===== src/rtl/cv32e41s_obi_integrity_tracker.sv =====
// Tracks per-transaction OBI attributes from address phase to response phase
// in a circular buffer, and flags overflow, underflow and rvalid-parity faults.
module cv32e41s_obi_integrity_tracker #(
    parameter int unsigned MAX_OUTSTANDING = 2,
    parameter int unsigned ATTR_W          = 1,
    localparam int unsigned CNT_W          = $clog2(MAX_OUTSTANDING + 1)
) (
    input  logic              clk,
    input  logic              rst_n,
    input  logic              integrity_en_i,
    input  logic              gntpar_err_i,
    input  logic              trans_integrity_i,
    input  logic              trans_we_i,
    input  logic [ATTR_W-1:0] trans_attr_i,
    input  logic              obi_req_i,
    input  logic              obi_gnt_i,
    input  logic              obi_rvalid_i,
    input  logic              obi_rvalidpar_i,
    output logic              integrity_resp_o,
    output logic              store_resp_o,
    output logic              gntpar_err_resp_o,
    output logic [ATTR_W-1:0] attr_resp_o,
    output logic [1:0]        rchk_en_o,
    output logic [CNT_W-1:0]  outstanding_o,
    output logic              full_o,
    output logic              protocol_err_o,
    output logic [2:0]        protocol_err_cause_o
);

    localparam int unsigned PTR_W   = (MAX_OUTSTANDING > 1) ? $clog2(MAX_OUTSTANDING) : 1;
    localparam int unsigned ENTRY_W = ATTR_W + 3;

    logic [ENTRY_W-1:0] mem_q [MAX_OUTSTANDING];
    logic [PTR_W-1:0]   wptr_q, wptr_d;
    logic [PTR_W-1:0]   rptr_q, rptr_d;
    logic [CNT_W-1:0]   cnt_q, cnt_d;
    logic               gntpar_err_q, gntpar_err_d;

    logic               full_c;
    logic               empty_c;
    logic               push_c;
    logic               pop_c;
    logic [ENTRY_W-1:0] wdata_c;
    logic [ENTRY_W-1:0] head_c;

    assign full_c  = (cnt_q == CNT_W'(MAX_OUTSTANDING));
    assign empty_c = (cnt_q == '0);
    // A full buffer still accepts a grant when a response frees the head slot in the same cycle.
    assign push_c  = obi_req_i && obi_gnt_i && (!full_c || obi_rvalid_i);
    assign pop_c   = obi_rvalid_i && !empty_c;
    assign wdata_c = {trans_integrity_i, trans_we_i, gntpar_err_i || gntpar_err_q, trans_attr_i};

    // Next-state for pointers, count and the sticky gnt parity error.
    always_comb begin
        wptr_d       = wptr_q;
        rptr_d       = rptr_q;
        cnt_d        = cnt_q;
        gntpar_err_d = gntpar_err_q;

        if (push_c) begin
            wptr_d = (wptr_q == PTR_W'(MAX_OUTSTANDING - 1)) ? '0 : wptr_q + PTR_W'(1);
        end
        if (pop_c) begin
            rptr_d = (rptr_q == PTR_W'(MAX_OUTSTANDING - 1)) ? '0 : rptr_q + PTR_W'(1);
        end

        if (push_c && !pop_c && !full_c) begin
            cnt_d = cnt_q + CNT_W'(1);
        end else if (pop_c && !push_c && !empty_c) begin
            cnt_d = cnt_q - CNT_W'(1);
        end

        if (obi_req_i && obi_gnt_i) begin
            gntpar_err_d = 1'b0;
        end else if (obi_req_i && gntpar_err_i) begin
            gntpar_err_d = 1'b1;
        end
    end

    always_ff @(posedge clk or negedge rst_n) begin
        if (!rst_n) begin
            wptr_q       <= '0;
            rptr_q       <= '0;
            cnt_q        <= '0;
            gntpar_err_q <= 1'b0;
        end else begin
            wptr_q       <= wptr_d;
            rptr_q       <= rptr_d;
            cnt_q        <= cnt_d;
            gntpar_err_q <= gntpar_err_d;
        end
    end

    // Entry storage; the only path from the bus into the buffer is the push write enable.
    always_ff @(posedge clk or negedge rst_n) begin
        if (!rst_n) begin
            for (int i = 0; i < int'(MAX_OUTSTANDING); i++) begin
                mem_q[i] <= '0;
            end
        end else if (push_c) begin
            mem_q[wptr_q] <= wdata_c;
        end
    end

    assign head_c = empty_c ? '0 : mem_q[rptr_q];

    assign integrity_resp_o  = head_c[ENTRY_W-1];
    assign store_resp_o      = head_c[ENTRY_W-2];
    assign gntpar_err_resp_o = head_c[ENTRY_W-3];
    assign attr_resp_o       = head_c[ATTR_W-1:0];

    assign rchk_en_o[1] = obi_rvalid_i && integrity_en_i && !empty_c;
    assign rchk_en_o[0] = rchk_en_o[1] && !store_resp_o;

    assign outstanding_o = cnt_q;
    assign full_o        = full_c;

    assign protocol_err_cause_o[0] = obi_req_i && obi_gnt_i && full_c && !obi_rvalid_i;
    assign protocol_err_cause_o[1] = obi_rvalid_i && empty_c;
    assign protocol_err_cause_o[2] = integrity_en_i && (obi_rvalidpar_i == obi_rvalid_i);
    assign protocol_err_o          = |protocol_err_cause_o;

endmodule


===== config.mk =====
export PLATFORM = asap7
export DESIGN_NAME = cv32e41s_obi_integrity_tracker
export DESIGN_NICKNAME = d
export VERILOG_FILES = /design/src/rtl/cv32e41s_obi_integrity_tracker.sv
export SDC_FILE = /design/constraint.sdc
export NUM_CORES = 1
export LEC_CHECK = 0
export BUFFER_PORTS_ARGS = -buffer_cell BUFx2_ASAP7_75t_R
export CAP_MARGIN = 30
export CORE_MARGIN = 3
export CORE_UTILIZATION = 47
export CORNER = BC
export CTS_CLUSTER_DIAMETER = 40
export DETAILED_ROUTE_END_ITERATION = 8
export PLACE_DENSITY = 0.87
export SETUP_SLACK_MARGIN = 50.0
export SYNTH_ARGS = -nofsm -noshare
export SYNTH_HDL_FRONTEND = slang
export SYNTH_SLANG_ARGS = --single-unit

===== constraint.sdc =====
# times in ps, capacitances in fF
create_clock -name clk -period 125 [get_ports clk]
set_input_delay 18.75 -clock clk [delete_from_list [all_inputs] [get_ports clk]]
set_output_delay 18.75 -clock clk [all_outputs]
set_load 5 [all_outputs]

==> impl_summary.txt, run 1 <==
----------------------------------------------------
[Detailed routing]
  Number of vias after detailed routing ... 1107
  Vias per Instance ... 6.08
  Wire length per cell after detailed routing ... 2.14 um
  Total Routed Length ... 390 um
  Count of TritonRoute iterations in the first routing pass ... 4
  Count of antenna-violating nets left after detailed routing ... 0
  Iteration-0 DRC Markers ... 20
  DRC violation count after routing ... 0

[Timing]
  Tcrit/Tclk final ... 151%
  Slew Viols, Final ... 0
  Unrepaired setup endpoints after global routing ... true
  Final number of setup-violating endpoints ... 24
  Post-route worst setup slack ... -64.1 ps
  Final hold slack ... 0.345 ps
  Slew Limit Headroom ... 86.5%
  Worst-margin pin slew ... 43.1 ps
  Top achievable clock speed ... 5.29 GHz
  Minimum clock period ... 189 ps
  Aggregate negative setup slack ... -1077 ps
  Final setup skew ... 2.62 ps
  Final count of hold timing violations ... 0

[Clock network]
  Number of buffers between clock root and the deepest sink ... 2
  Clock Pin Slew Worst Setup and Hold Paths ... 19 ps
  Inserted Clock Buffers ... 3
  Cell chosen for the clock root ... BUFx2
  CTS tree ... done
  Num Clock Sinks ... 13
  Clock latency on the worst-skew pair ... 31 ps
  Level count of the clock H-tree ... 1

[Global routing]
  Pin count of the biggest net entering global routing ... 14
  Vias in the first global route ... 1035
  First-pass GRT wire length ... 534 um
  Total grt overflow ... 0
  Overall global routing resource usage ... 3.46%

[Power and ir drop]
  Power share of the clock group ... 11.4%
  Power consumption ... 0.844 mW
  Combinational group share of total power ... 59.3%
  Switching share of power ... 37.5%
  Internal cell power ... 0.528 mW
  Net switching power of the design ... 0.317 mW
  Sequential power share ... 29.3%
  Areal power density over the cells ... 42500 mW/mm^2
  P_leak ... 13.0 nW
  Peak VDD IR ... 20.2 mV

[Synthesis]
  Combined area of all synthesized cells ... 11.7 sq um
  Post-Synthesis Cells ... 84
  Count of warnings emitted by yosys ... 1
  Post-synthesis average cell area ... 0.140 sq um
  Sequential area share after synthesis ... 42.0%
  Post-synthesis sequential element count ... 13
  Count of cell types in the netlist ... 23

[Setup path]
  Endpoint kind of the worst setup timing path ... primary output
  CP Cell Sequence ... BUFx3 > AND3x4 > OR3x2 > BUFx6f
  Type of the worst setup path ... flop to primary output
  Stage delay of the slowest cell on the critical path ... 55 ps
  Data required time of the worst path ... 106 ps
  Crit path launch type ... flop
  Worst-path fanout max ... 3
  Buffer and inverter count on the worst path ... 2
  Slack of the worst reg-to-reg path ... -62 ps
  Arrival time of data at the critical path endpoint ... 170 ps
  Critical-path top delay cell ... DFFASRHQNx1
  Cell class contributing the biggest share of worst-path delay ... flip-flops

[Cells and area]
  Commonest cells after routing, fill and taps aside ... 22 x BUFx6f, 16 x BUFx2, 16 x BUFx3, 13 x DFFASRHQNx1, 13 x TIEHIx1
  # nets final ... 160
  Antenna Cells ... 0
  Utilization after layout ... 87.0%
  Number of cells in the finished layout apart from fillers ... 182
  Final instance area ... 19.8 sq um
  Synth-to-layout area growth ... 69.3%
  Ratio of cells with drive above 1 in the final layout ... 59.5%
  Most common cell after layout, fill and taps aside ... BUFx6f

[Place]
  # placed instances ... 162
  Total of buffers placed on input and output ports ... 23
  Setup Slack @ Placement ... -31.3 ps
  Final HPWL DP ... 239 um
  Cell area after placement ... 16.1 sq um
  Final Wtd Congestion ... 0.454

[Die]
  Placeable core area ... 22.8 sq um
  Width of the chip ... 11.0 um
  Initial core utilization ... 51.4%
  Rows ... 17
  Io pins ... 24
  Height of the die ... 11.0 um
  Die area ... 121 sq um

[Run]
  Max Cap Violations ... 0

[Status]
  Failing checks ... setup timing
  Result of the run ... finished with violations

[Worst hold path]
  Worst hold path type ... input pin to async pin

----------------------------------------------------
[logic make-up after synthesis]
logic type | count (synthesis) | synth area share (%)
simple gates | 32 | 26.2
buf+inv | 16 | 9.45
compound gates | 19 | 17.8
flops | 13 | 42.0
xor+xnor | 3 | 4.10
other cells | 1 | 0.373
[flip-flops by register name (all words and copies together) (netlist names)]
signal / count
mem_q: 8
outstanding_o: 2
gntpar_err_q: 1
rptr_q: 1
wptr_q: 1
[power groups by stage]
stage,clock [mW],combinational (mW),sequential (mW)
after floorplan,0,0.288,0.243
after global placement,0,0.379,0.247
after detailed placement,0,0.385,0.248
after CTS,0.0942,0.480,0.245
after global routing,0.0979,0.518,0.249
final,0.0966,0.500,0.247
[Yosys cell counts, drive strengths merged]
library cell	instances	area, sq um
NOR2	6	0.525
OR5	1	0.117
NOR3	1	0.160
NAND2	6	0.525
XNOR2	3	0.481
AND2	6	0.525
OR3	3	0.262
OA31	1	0.219
OAI21	1	0.117
TIEHI	1	0.0437
BUF	5	0.525
OA211	6	0.700
OA21	6	0.612
AO21	5	0.437
OR4	4	0.408
DFFASRHQN	13	4.93
INV	11	0.583
AND3	5	0.554
[metal layers]
layer	up-vias	wire length, um	track usage [%]
M7	-	0	0
M6	0	0	0
M5	0	23	1.88
M4	20	39	1.08
M3	96	208	7.62
M2	597	118	6.12
M1	394	-	-
[final timing paths]
check	startpoint	end	depth (start not counted)
hold / removal	rst_n	mem_q[0]$_DFFE_PN0P_	2
setup reg to reg	outstanding_o[1]$_DFFE_PN0P_	mem_q[1]$_DFFE_PN0P_	9
min in group clk	trans_we_i	mem_q[6]$_DFFE_PN0P_	3
max in group asynchronous	rst_n	mem_q[5]$_DFFE_PN0P_	2
setup / recovery	outstanding_o[0]$_DFFE_PN0P_	protocol_err_o	4
hold reg to reg	mem_q[0]$_DFFE_PN0P_	mem_q[0]$_DFFE_PN0P_	2
[cell type report]
cell class                 instances  area (sq um)
multi-input combinational         54          6.31
timing repair buffer              53          6.12
sequential                        13          4.93
fill                              91          2.96
tap                               34         0.991
inverter                          11         0.627
tie                               13         0.569
clock buffer                       4         0.292
[repair_timing]
item / in CTS / in global routing
hold buffers: 3 / 1
endpoints found under the setup margin: 26 / 26
hold endpoints to repair: 15 / 1
setup buffers: 7 / 5
pin swaps: 14 / 6
gates resized for setup: 52 / 8
No activity file was read; power rests on OpenSTA's default activity.
==> run 2, diff against run 1 <==
--- a/config.mk
+++ b/config.mk
@@ -5,13 +5,13 @@
 export SDC_FILE = /design/constraint.sdc
 export NUM_CORES = 1
 export LEC_CHECK = 0
-export BUFFER_PORTS_ARGS = -buffer_cell BUFx2_ASAP7_75t_R
 export CAP_MARGIN = 30
 export CORE_MARGIN = 3
-export CORE_UTILIZATION = 47
+export CORE_UTILIZATION = 55
 export CORNER = BC
 export CTS_CLUSTER_DIAMETER = 40
 export DETAILED_ROUTE_END_ITERATION = 8
+export DONT_BUFFER_PORTS = 1
 export PLACE_DENSITY = 0.87
 export SETUP_SLACK_MARGIN = 50.0
 export SYNTH_ARGS = -nofsm -noshare
==> run 2 against run 1 <==
Against the previous run: the run still ends with setup timing unresolved; worst hold slack got worse by 0.26 ps; utilization increased by 1.2 points; total power decreased by 12%; first-iteration DRC count unchanged; combinational power decreased by 19%; critical path depth increased by 1; sequential power decreased by 2%; maximum frequency increased by 4.6%; clock skew decreased by 0.92 ps; clock power increased by 1%; critical path type unchanged; critical endpoint unchanged; largest cell class unchanged.
==> impl_summary.txt, run 2 (synthesis gave the netlist of run 1 again) <==
----------------------------------------------------
[Timing]
  Minimum clock period ... 181 ps (was 189 ps)
  Top achievable clock speed ... 5.53 GHz (was 5.29 GHz)
  Post-route worst setup slack ... -55.8 ps (was -64.1 ps)
  Unrepaired setup endpoints after global routing ... true (unchanged)
  Final number of setup-violating endpoints ... 24 (unchanged)
  Tcrit/Tclk final ... 145% (was 151%)
  Worst-margin pin slew ... 41.8 ps (was 43.1 ps)
  Final count of hold timing violations ... 0 (unchanged)
  Slew Viols, Final ... 0 (unchanged)
  Slew Limit Headroom ... 86.9% (was 86.5%)
  Final setup skew ... 1.70 ps (was 2.62 ps)
  Final hold slack ... 0.0841 ps (was 0.345 ps)

[Die]
  Io pins ... 24 (unchanged)
  Initial core utilization ... 59.1% (was 51.4%)
  Width of the chip ... 10.6 um (was 11.0 um)
  Die area ... 113 sq um (was 121 sq um)
  Placeable core area ... 19.8 sq um (was 22.8 sq um)
  Height of the die ... 10.6 um (was 11.0 um)
  Rows ... 16 (was 17)

[Status]
  Result of the run ... finished with violations (unchanged)
  Failing checks ... setup timing (unchanged)

[Setup path]
  Type of the worst setup path ... flop to primary output (unchanged)
  Crit path launch type ... flop (unchanged)
  Endpoint kind of the worst setup timing path ... primary output (unchanged)
  Worst-path fanout max ... 6 (was 3)
  Slack of the worst reg-to-reg path ... -45 ps (was -62 ps)
  Data required time of the worst path ... 106 ps (about the same)
  Arrival time of data at the critical path endpoint ... 162 ps (was 170 ps)

[Detailed routing]
  Total Routed Length ... 337 um (was 390 um)
  Vias per Instance ... 6.25 (was 6.08)
  DRC violation count after routing ... 0 (unchanged)
  Number of vias after detailed routing ... 1031 (was 1107)
  Iteration-0 DRC Markers ... 20 (unchanged)
  Count of antenna-violating nets left after detailed routing ... 0 (unchanged)
  Wire length per cell after detailed routing ... 2.04 um (was 2.14 um)
  Count of TritonRoute iterations in the first routing pass ... 2 (was 4)

[Cells and area]
  Commonest cells after routing, fill and taps aside ... 16 x BUFx2, 15 x BUFx6f, 13 x DFFASRHQNx1, 13 x TIEHIx1, 10 x BUFx3 (was 22 x BUFx6f, 16 x BUFx2, 16 x BUFx3, 13 x DFFASRHQNx1, 13 x TIEHIx1)
  Synth-to-layout area growth ... 49.3% (was 69.3%)
  Ratio of cells with drive above 1 in the final layout ... 54.1% (was 59.5%)
  Register with the most flip-flops ... mem_q (unchanged)
  # nets final ... 145 (was 160)
  Number of flip-flops in the largest register ... 8 (unchanged)
  Final instance area ... 17.5 sq um (was 19.8 sq um)
  Filler Cell Count ... 72 (was 91)
  Antenna Cells ... 0 (unchanged)
  Most common cell after layout, fill and taps aside ... BUFx2 (was BUFx6f)

[Global routing]
  Vias in the first global route ... 919 (was 1035)
  Overall global routing resource usage ... 3.29% (was 3.46%)
  Pin count of the biggest net entering global routing ... 14 (unchanged)
  Total grt overflow ... 0 (unchanged)
  First-pass GRT wire length ... 461 um (was 534 um)

[Clock network]
  Num Clock Sinks ... 13 (unchanged)
  CTS tree ... done (unchanged)
  Cell chosen for the clock root ... BUFx2 (unchanged)
  Number of buffers between clock root and the deepest sink ... 2 (unchanged)
  Clock latency on the worst-skew pair ... 31 ps (about the same)
  Level count of the clock H-tree ... 1 (unchanged)
  Clock Pin Slew Worst Setup and Hold Paths ... 19 ps (about the same)
  Inserted Clock Buffers ... 3 (unchanged)

[Place]
  Cell area after placement ... 14.5 sq um (was 16.1 sq um)
  Final HPWL DP ... 219 um (was 239 um)
  Final Wtd Congestion ... 0.475 (was 0.454)
  Total of buffers placed on input and output ports ... 0 (was 23)

[Worst hold path]
  Worst hold path type ... input pin to flop (was input pin to async pin)

[Power and ir drop]
  Areal power density over the cells ... 42600 mW/mm^2 (was 42500 mW/mm^2)
  Peak VDD IR ... 15.9 mV (was 20.2 mV)
  P_leak ... 10.5 nW (was 13.0 nW)

[Run]
  Max Cap Violations ... 0 (unchanged)

----------------------------------------------------
-- run 2: cell count changes in the layout (fill, tap and decap cells not counted) --
cell     delta
BUFx12f     -2
BUFx6f      -7
AND2x2      +1
AND3x4      -1
BUFx3       -6
AND3x2      +1
AND2x4      -1
NAND2x1     +1
NAND2x2     -1
-- run 2: final cells by class --
type	instances	area, sq um	area share [%]
Tie cell	13	0.569	3.25
Inverter	11	0.627	3.58
Multi-Input combinational cell	54	6.09	34.8
Timing Repair Buffer	38	4.05	23.2
Tap cell	32	0.933	5.33
Clock buffer	4	0.292	1.67
Sequential cell	13	4.93	28.2
-- run 2: path summary, 6_finish.rpt --
| kind | startpoint | end | cells after the start |
|---|---|---|---|
| max | outstanding_o[1]$_DFFE_PN0P_ | protocol_err_o | 5 |
| min | gntpar_err_i | mem_q[5]$_DFFE_PN0P_ | 3 |
| max reg2reg | outstanding_o[0]$_DFFE_PN0P_ | outstanding_o[0]$_DFFE_PN0P_ | 7 |
| min reg2reg | mem_q[1]$_DFFE_PN0P_ | mem_q[1]$_DFFE_PN0P_ | 2 |
| max in group asynchronous | rst_n | outstanding_o[1]$_DFFE_PN0P_ | 3 |
| min in group asynchronous | rst_n | mem_q[4]$_DFFE_PN0P_ | 3 |
-- run 2: layer usage --
layer | vias up | wire, um | GRT usage (%)
M1 | 364 | - | -
M2 | 544 | 99 | 6.04
M3 | 104 | 166 | 6.37
M4 | 19 | 49 | 1.76
M5 | 0 | 22 | 1.99
M6 | 0 | 0 | 0
M7 | - | 0 | 0
-- run 2: report_power, final --
part           leakage [nW]  total [mW]  internal [mW]  switching [mW]
logic                  8.79       0.405          0.203           0.203
registers              1.55       0.243          0.212          0.0313
clock network         0.174      0.0980         0.0426          0.0553
-- run 2: through the flow --
stage	util, %	instances	total power [mW]	setup TNS [ps]	setup WS, ps
finish	88.2	165	0.746	-1009	-55.8
global route	88.2	165	0.767	-1113	-61.4
CTS	83.7	158	0.718	-826	-54.5
detailed placement	72.9	139	0.584	-335	-25.6
global placement	72.9	139	0.580	-292	-23.6
floorplan	-	96	0.531	-240	-31.1
-- run 2: critical path: stages (launching register included) --
cell	delay (ps)
DFFASRHQNx1	44
BUFx6f	18
INVx6	5
AND3x4	18
AND2x4	13
OR3x2	30
-- run 2: what timing repair did --
action,4_1_cts,5_1_grt
endpoints found under the hold margin,18,5
gates resized for setup,17,4
setup buffers,5,5
hold buffers,10,2
pin swaps,14,4
endpoints found under the setup margin,26,26
==> run 3, diff against run 2 <==
--- a/config.mk
+++ b/config.mk
@@ -7,12 +7,13 @@
 export LEC_CHECK = 0
 export CAP_MARGIN = 30
 export CORE_MARGIN = 3
-export CORE_UTILIZATION = 55
+export CORE_UTILIZATION = 60
 export CORNER = BC
 export CTS_CLUSTER_DIAMETER = 40
 export DETAILED_ROUTE_END_ITERATION = 8
 export DONT_BUFFER_PORTS = 1
-export PLACE_DENSITY = 0.87
+export PLACE_DENSITY = 0.89
+export REMOVE_ABC_BUFFERS = 1
 export SETUP_SLACK_MARGIN = 50.0
 export SYNTH_ARGS = -nofsm -noshare
 export SYNTH_HDL_FRONTEND = slang
==> constraint.sdc (replaced) <==
# times in ps, capacitances in fF
create_clock -name clk -period 190 [get_ports clk]
set_input_delay 28.5 -clock clk [delete_from_list [all_inputs] [get_ports clk]]
set_output_delay 28.5 -clock clk [all_outputs]
set_load 5 [all_outputs]
==> run 3 against run 2 <==
Against the previous run: the run still ends with setup timing unresolved; via count is 15% lower; non-clock buffer count decreased by 14; die area down 3.7%; utilization is 0.50 points lower; sequential share of layout area grew 3.5 points; critical path depth is the same; wire length down 12%; first-iteration DRC count fell by 10%; clock power decreased by 38%; global-route usage about the same; sequential power decreased by 33%; count of clock-buffer cells in the layout did not move; largest power group unchanged; highest routed layer unchanged.
==> impl_summary.txt, run 3 (synthesis gave the netlist of run 1 again) <==
----------------------------------------------------
[Global routing]
  Pin count of the biggest net entering global routing ... 14 (unchanged)
  Total grt overflow ... 0 (unchanged)
  First-pass GRT wire length ... 442 um (was 461 um)
  Grt M3 use ... 6.84% (was 6.37%)
  Vias in the first global route ... 859 (was 919)
  Top Usage Layer GRT ... M3 (unchanged)
  Routing usage on M4 ... 1.79% (was 1.76%)
  Overall global routing resource usage ... 3.26% (was 3.29%)
  M2 track demand over resource ... 4.94% (was 6.04%)

[Detailed routing]
  Total Routed Length ... 298 um (was 337 um)
  Count of TritonRoute iterations in the first routing pass ... 2 (unchanged)
  Iteration-0 DRC Markers ... 18 (was 20)
  Count of antenna-violating nets left after detailed routing ... 0 (unchanged)
  Wire length per cell after detailed routing ... 2.00 um (was 2.04 um)
  Vias per Instance ... 5.91 (was 6.25)
  DRC violation count after routing ... 0 (unchanged)
  Number of vias after detailed routing ... 880 (was 1031)

[Cells and area]
  Filler Cell Count ... 73 (was 72)
  Most common cell after layout, fill and taps aside ... BUFx3 (was BUFx2)
  Antenna Cells ... 0 (unchanged)
  Number of flip-flops in the largest register ... 8 (unchanged)
  Ratio of cells with drive above 1 in the final layout ... 47.1% (was 54.1%)
  # nets final ... 131 (was 145)
  Register area ... 4.93 sq um (unchanged)
  Synth-to-layout area growth ... 32.6% (was 49.3%)
  Commonest cells after routing, fill and taps aside ... 15 x BUFx3, 13 x DFFASRHQNx1, 13 x TIEHIx1, 9 x BUFx2, 8 x INVx1 (was 16 x BUFx2, 15 x BUFx6f, 13 x DFFASRHQNx1, 13 x TIEHIx1, 10 x BUFx3)
  Final instance area ... 15.5 sq um (was 17.5 sq um)
  Register with the most flip-flops ... mem_q (unchanged)
  Combined area of the multi-input logic cells ... 6.02 sq um (was 6.09 sq um)
  Utilization after layout ... 87.7% (was 88.2%)

[Clock network]
  Number of buffers between clock root and the deepest sink ... 2 (unchanged)
  Level count of the clock H-tree ... 1 (unchanged)
  Clock latency on the worst-skew pair ... 31 ps (about the same)
  Num Clock Sinks ... 13 (unchanged)
  Cell chosen for the clock root ... BUFx2 (unchanged)
  CTS tree ... done (unchanged)
  Inserted Clock Buffers ... 3 (unchanged)
  Clock Pin Slew Worst Setup and Hold Paths ... 18 ps (was 19 ps)

[Timing]
  Unrepaired setup endpoints after global routing ... true (unchanged)
  Aggregate negative setup slack ... -2.38 ps (was -1009 ps)
  Final number of setup-violating endpoints ... 2 (was 24)
  Slew Limit Headroom ... 86.5% (was 86.9%)
  Top achievable clock speed ... 5.23 GHz
  Slew Viols, Final ... 0 (unchanged)
  Final count of hold timing violations ... 0 (unchanged)
  Final setup skew ... 2.33 ps (was 1.70 ps)
  Minimum clock period ... 191 ps
  Tcrit/Tclk final ... 101%
  Post-route worst setup slack ... -1.28 ps (was -55.8 ps)
  Worst-margin pin slew ... 43.3 ps (was 41.8 ps)

[Status]
  Failing checks ... setup timing (unchanged)
  Result of the run ... finished with violations (unchanged)

[Setup path]
  Arrival time of data at the critical path endpoint ... 163 ps (was 162 ps)
  Endpoint kind of the worst setup timing path ... primary output (unchanged)
  Type of the worst setup path ... flop to primary output (unchanged)
  Data required time of the worst path ... 162 ps (was 106 ps)
  Slack of the worst reg-to-reg path ... 25 ps (was -45 ps)
  Endpoint of the worst register-to-register path ... mem_q[1]$_DFFE_PN0P_ (was outstanding_o[0]$_DFFE_PN0P_)
  Worst setup path startpoint ... outstanding_o[1]$_DFFE_PN0P_ (unchanged)
  Crit path capture ... protocol_err_cause_o[0] (was protocol_err_o)
  Crit path launch type ... flop (unchanged)
  Crit Reg-Reg Startpoint ... outstanding_o[1]$_DFFE_PN0P_ (was outstanding_o[0]$_DFFE_PN0P_)
  Number of cells traversed by the worst register-to-register path ... 6 (was 7)
  Worst-path fanout max ... 4 (was 6)

[Place]
  Final HPWL DP ... 202 um (was 219 um)
  Total of buffers placed on input and output ports ... 0 (unchanged)
  Final Wtd Congestion ... 0.512 (was 0.475)
  Setup Slack @ Placement ... 23.0 ps (was -25.6 ps)
  Cell area after placement ... 13.2 sq um (was 14.5 sq um)

[Power and ir drop]
  Areal power density over the cells ... 29600 mW/mm^2 (was 42600 mW/mm^2)
  P_leak ... 8.80 nW (was 10.5 nW)
  Peak VDD IR ... 8.33 mV (was 15.9 mV)
  Sequential power share ... 35.6% (was 32.5%)
  Net switching power of the design ... 0.180 mW (was 0.289 mW)
  Switching share of power ... 39.0% (was 38.8%)
  Power consumption ... 0.461 mW (was 0.746 mW)
  Internal cell power ... 0.281 mW (was 0.457 mW)
  Combinational group share of total power ... 51.1% (was 54.3%)
  Power share of the clock group ... 13.2% (was 13.1%)

[Worst hold path]
  Worst hold path type ... input pin to flop (unchanged)
  Min-Delay Startpoint ... obi_rvalid_i (was gntpar_err_i)

[Run]
  Max Cap Violations ... 0 (unchanged)

[Die]
  Io pins ... 24 (unchanged)
  Height of the die ... 10.4 um (was 10.6 um)
  Initial core utilization ... 66.2% (was 59.1%)
  Rows ... 15 (was 16)
  Placeable core area ... 17.7 sq um (was 19.8 sq um)
  Die area ... 109 sq um (was 113 sq um)
  Width of the chip ... 10.4 um (was 10.6 um)

----------------------------------------------------
run 3: cell count changes in the layout (fill, tap and decap cells not counted), sizes merged:
cell  before  now
BUF       42   28
run 3: layout make-up:
| class | count | area share, % |
|---|---|---|
| multi-input combinational | 54 | 38.7 |
| clock buffer | 4 | 1.88 |
| timing repair buffer | 24 | 14.5 |
| tap | 30 | 5.63 |
| sequential | 13 | 31.7 |
| inverter | 11 | 3.85 |
| tie | 13 | 3.66 |
run 3: worst min path at each step:
stage                                   endpoint  slack, ps  depth (start not counted)
finish              outstanding_o[0]$_DFFE_PN0P_          5                          1
global route        outstanding_o[0]$_DFFE_PN0P_          5                          1
CTS                 outstanding_o[0]$_DFFE_PN0P_          6                          1
detailed placement          mem_q[4]$_DFFE_PN0P_         12                          0
global placement            mem_q[7]$_DFFE_PN0P_         12                          0
floorplan               gntpar_err_q$_DFFE_PN0P_         12                          0
run 3: per-stage QoR:
step	hold slack, ps	instances
after floorplan	11.6	91
after global placement	12.0	128
after detailed placement	12.0	128
after CTS	5.78	147
after global routing	5.21	149
final	5.21	149
run 3: what timing repair did:
item                                   in CTS  in global routing
endpoints found under the hold margin      16                  0
setup buffers                              10                  2
cloned                                      0                  0
pin swaps                                   7                  7
hold buffers                                5                  0
gates resized for setup                    11                  2
setup endpoints to repair                  21                 23
run 3: critical path: stages (launching register included):
cell and delay, ps:
DFFASRHQNx1 59, INVx4 10, AND3x4 21, AND2x4 15, BUFx3 12, BUFx6f 13
run 3: power by group through the flow:
| stage | registers [mW] | logic (mW) | clock network, mW |
|---|---|---|---|
| floorplan | 0.177 | 0.154 | 0 |
| global placement | 0.177 | 0.176 | 0 |
| detailed placement | 0.178 | 0.178 | 0 |
| CTS | 0.163 | 0.232 | 0.0614 |
| global route | 0.166 | 0.246 | 0.0645 |
| finish | 0.164 | 0.236 | 0.0610 |
run 3: metal layers:
metal  wire length (um)  share of wire (%)
M3                  147                 49
M5                   29                9.7
M4                   40                 13
M7                    0                  0
M2                   81                 27
M6                    0                  0
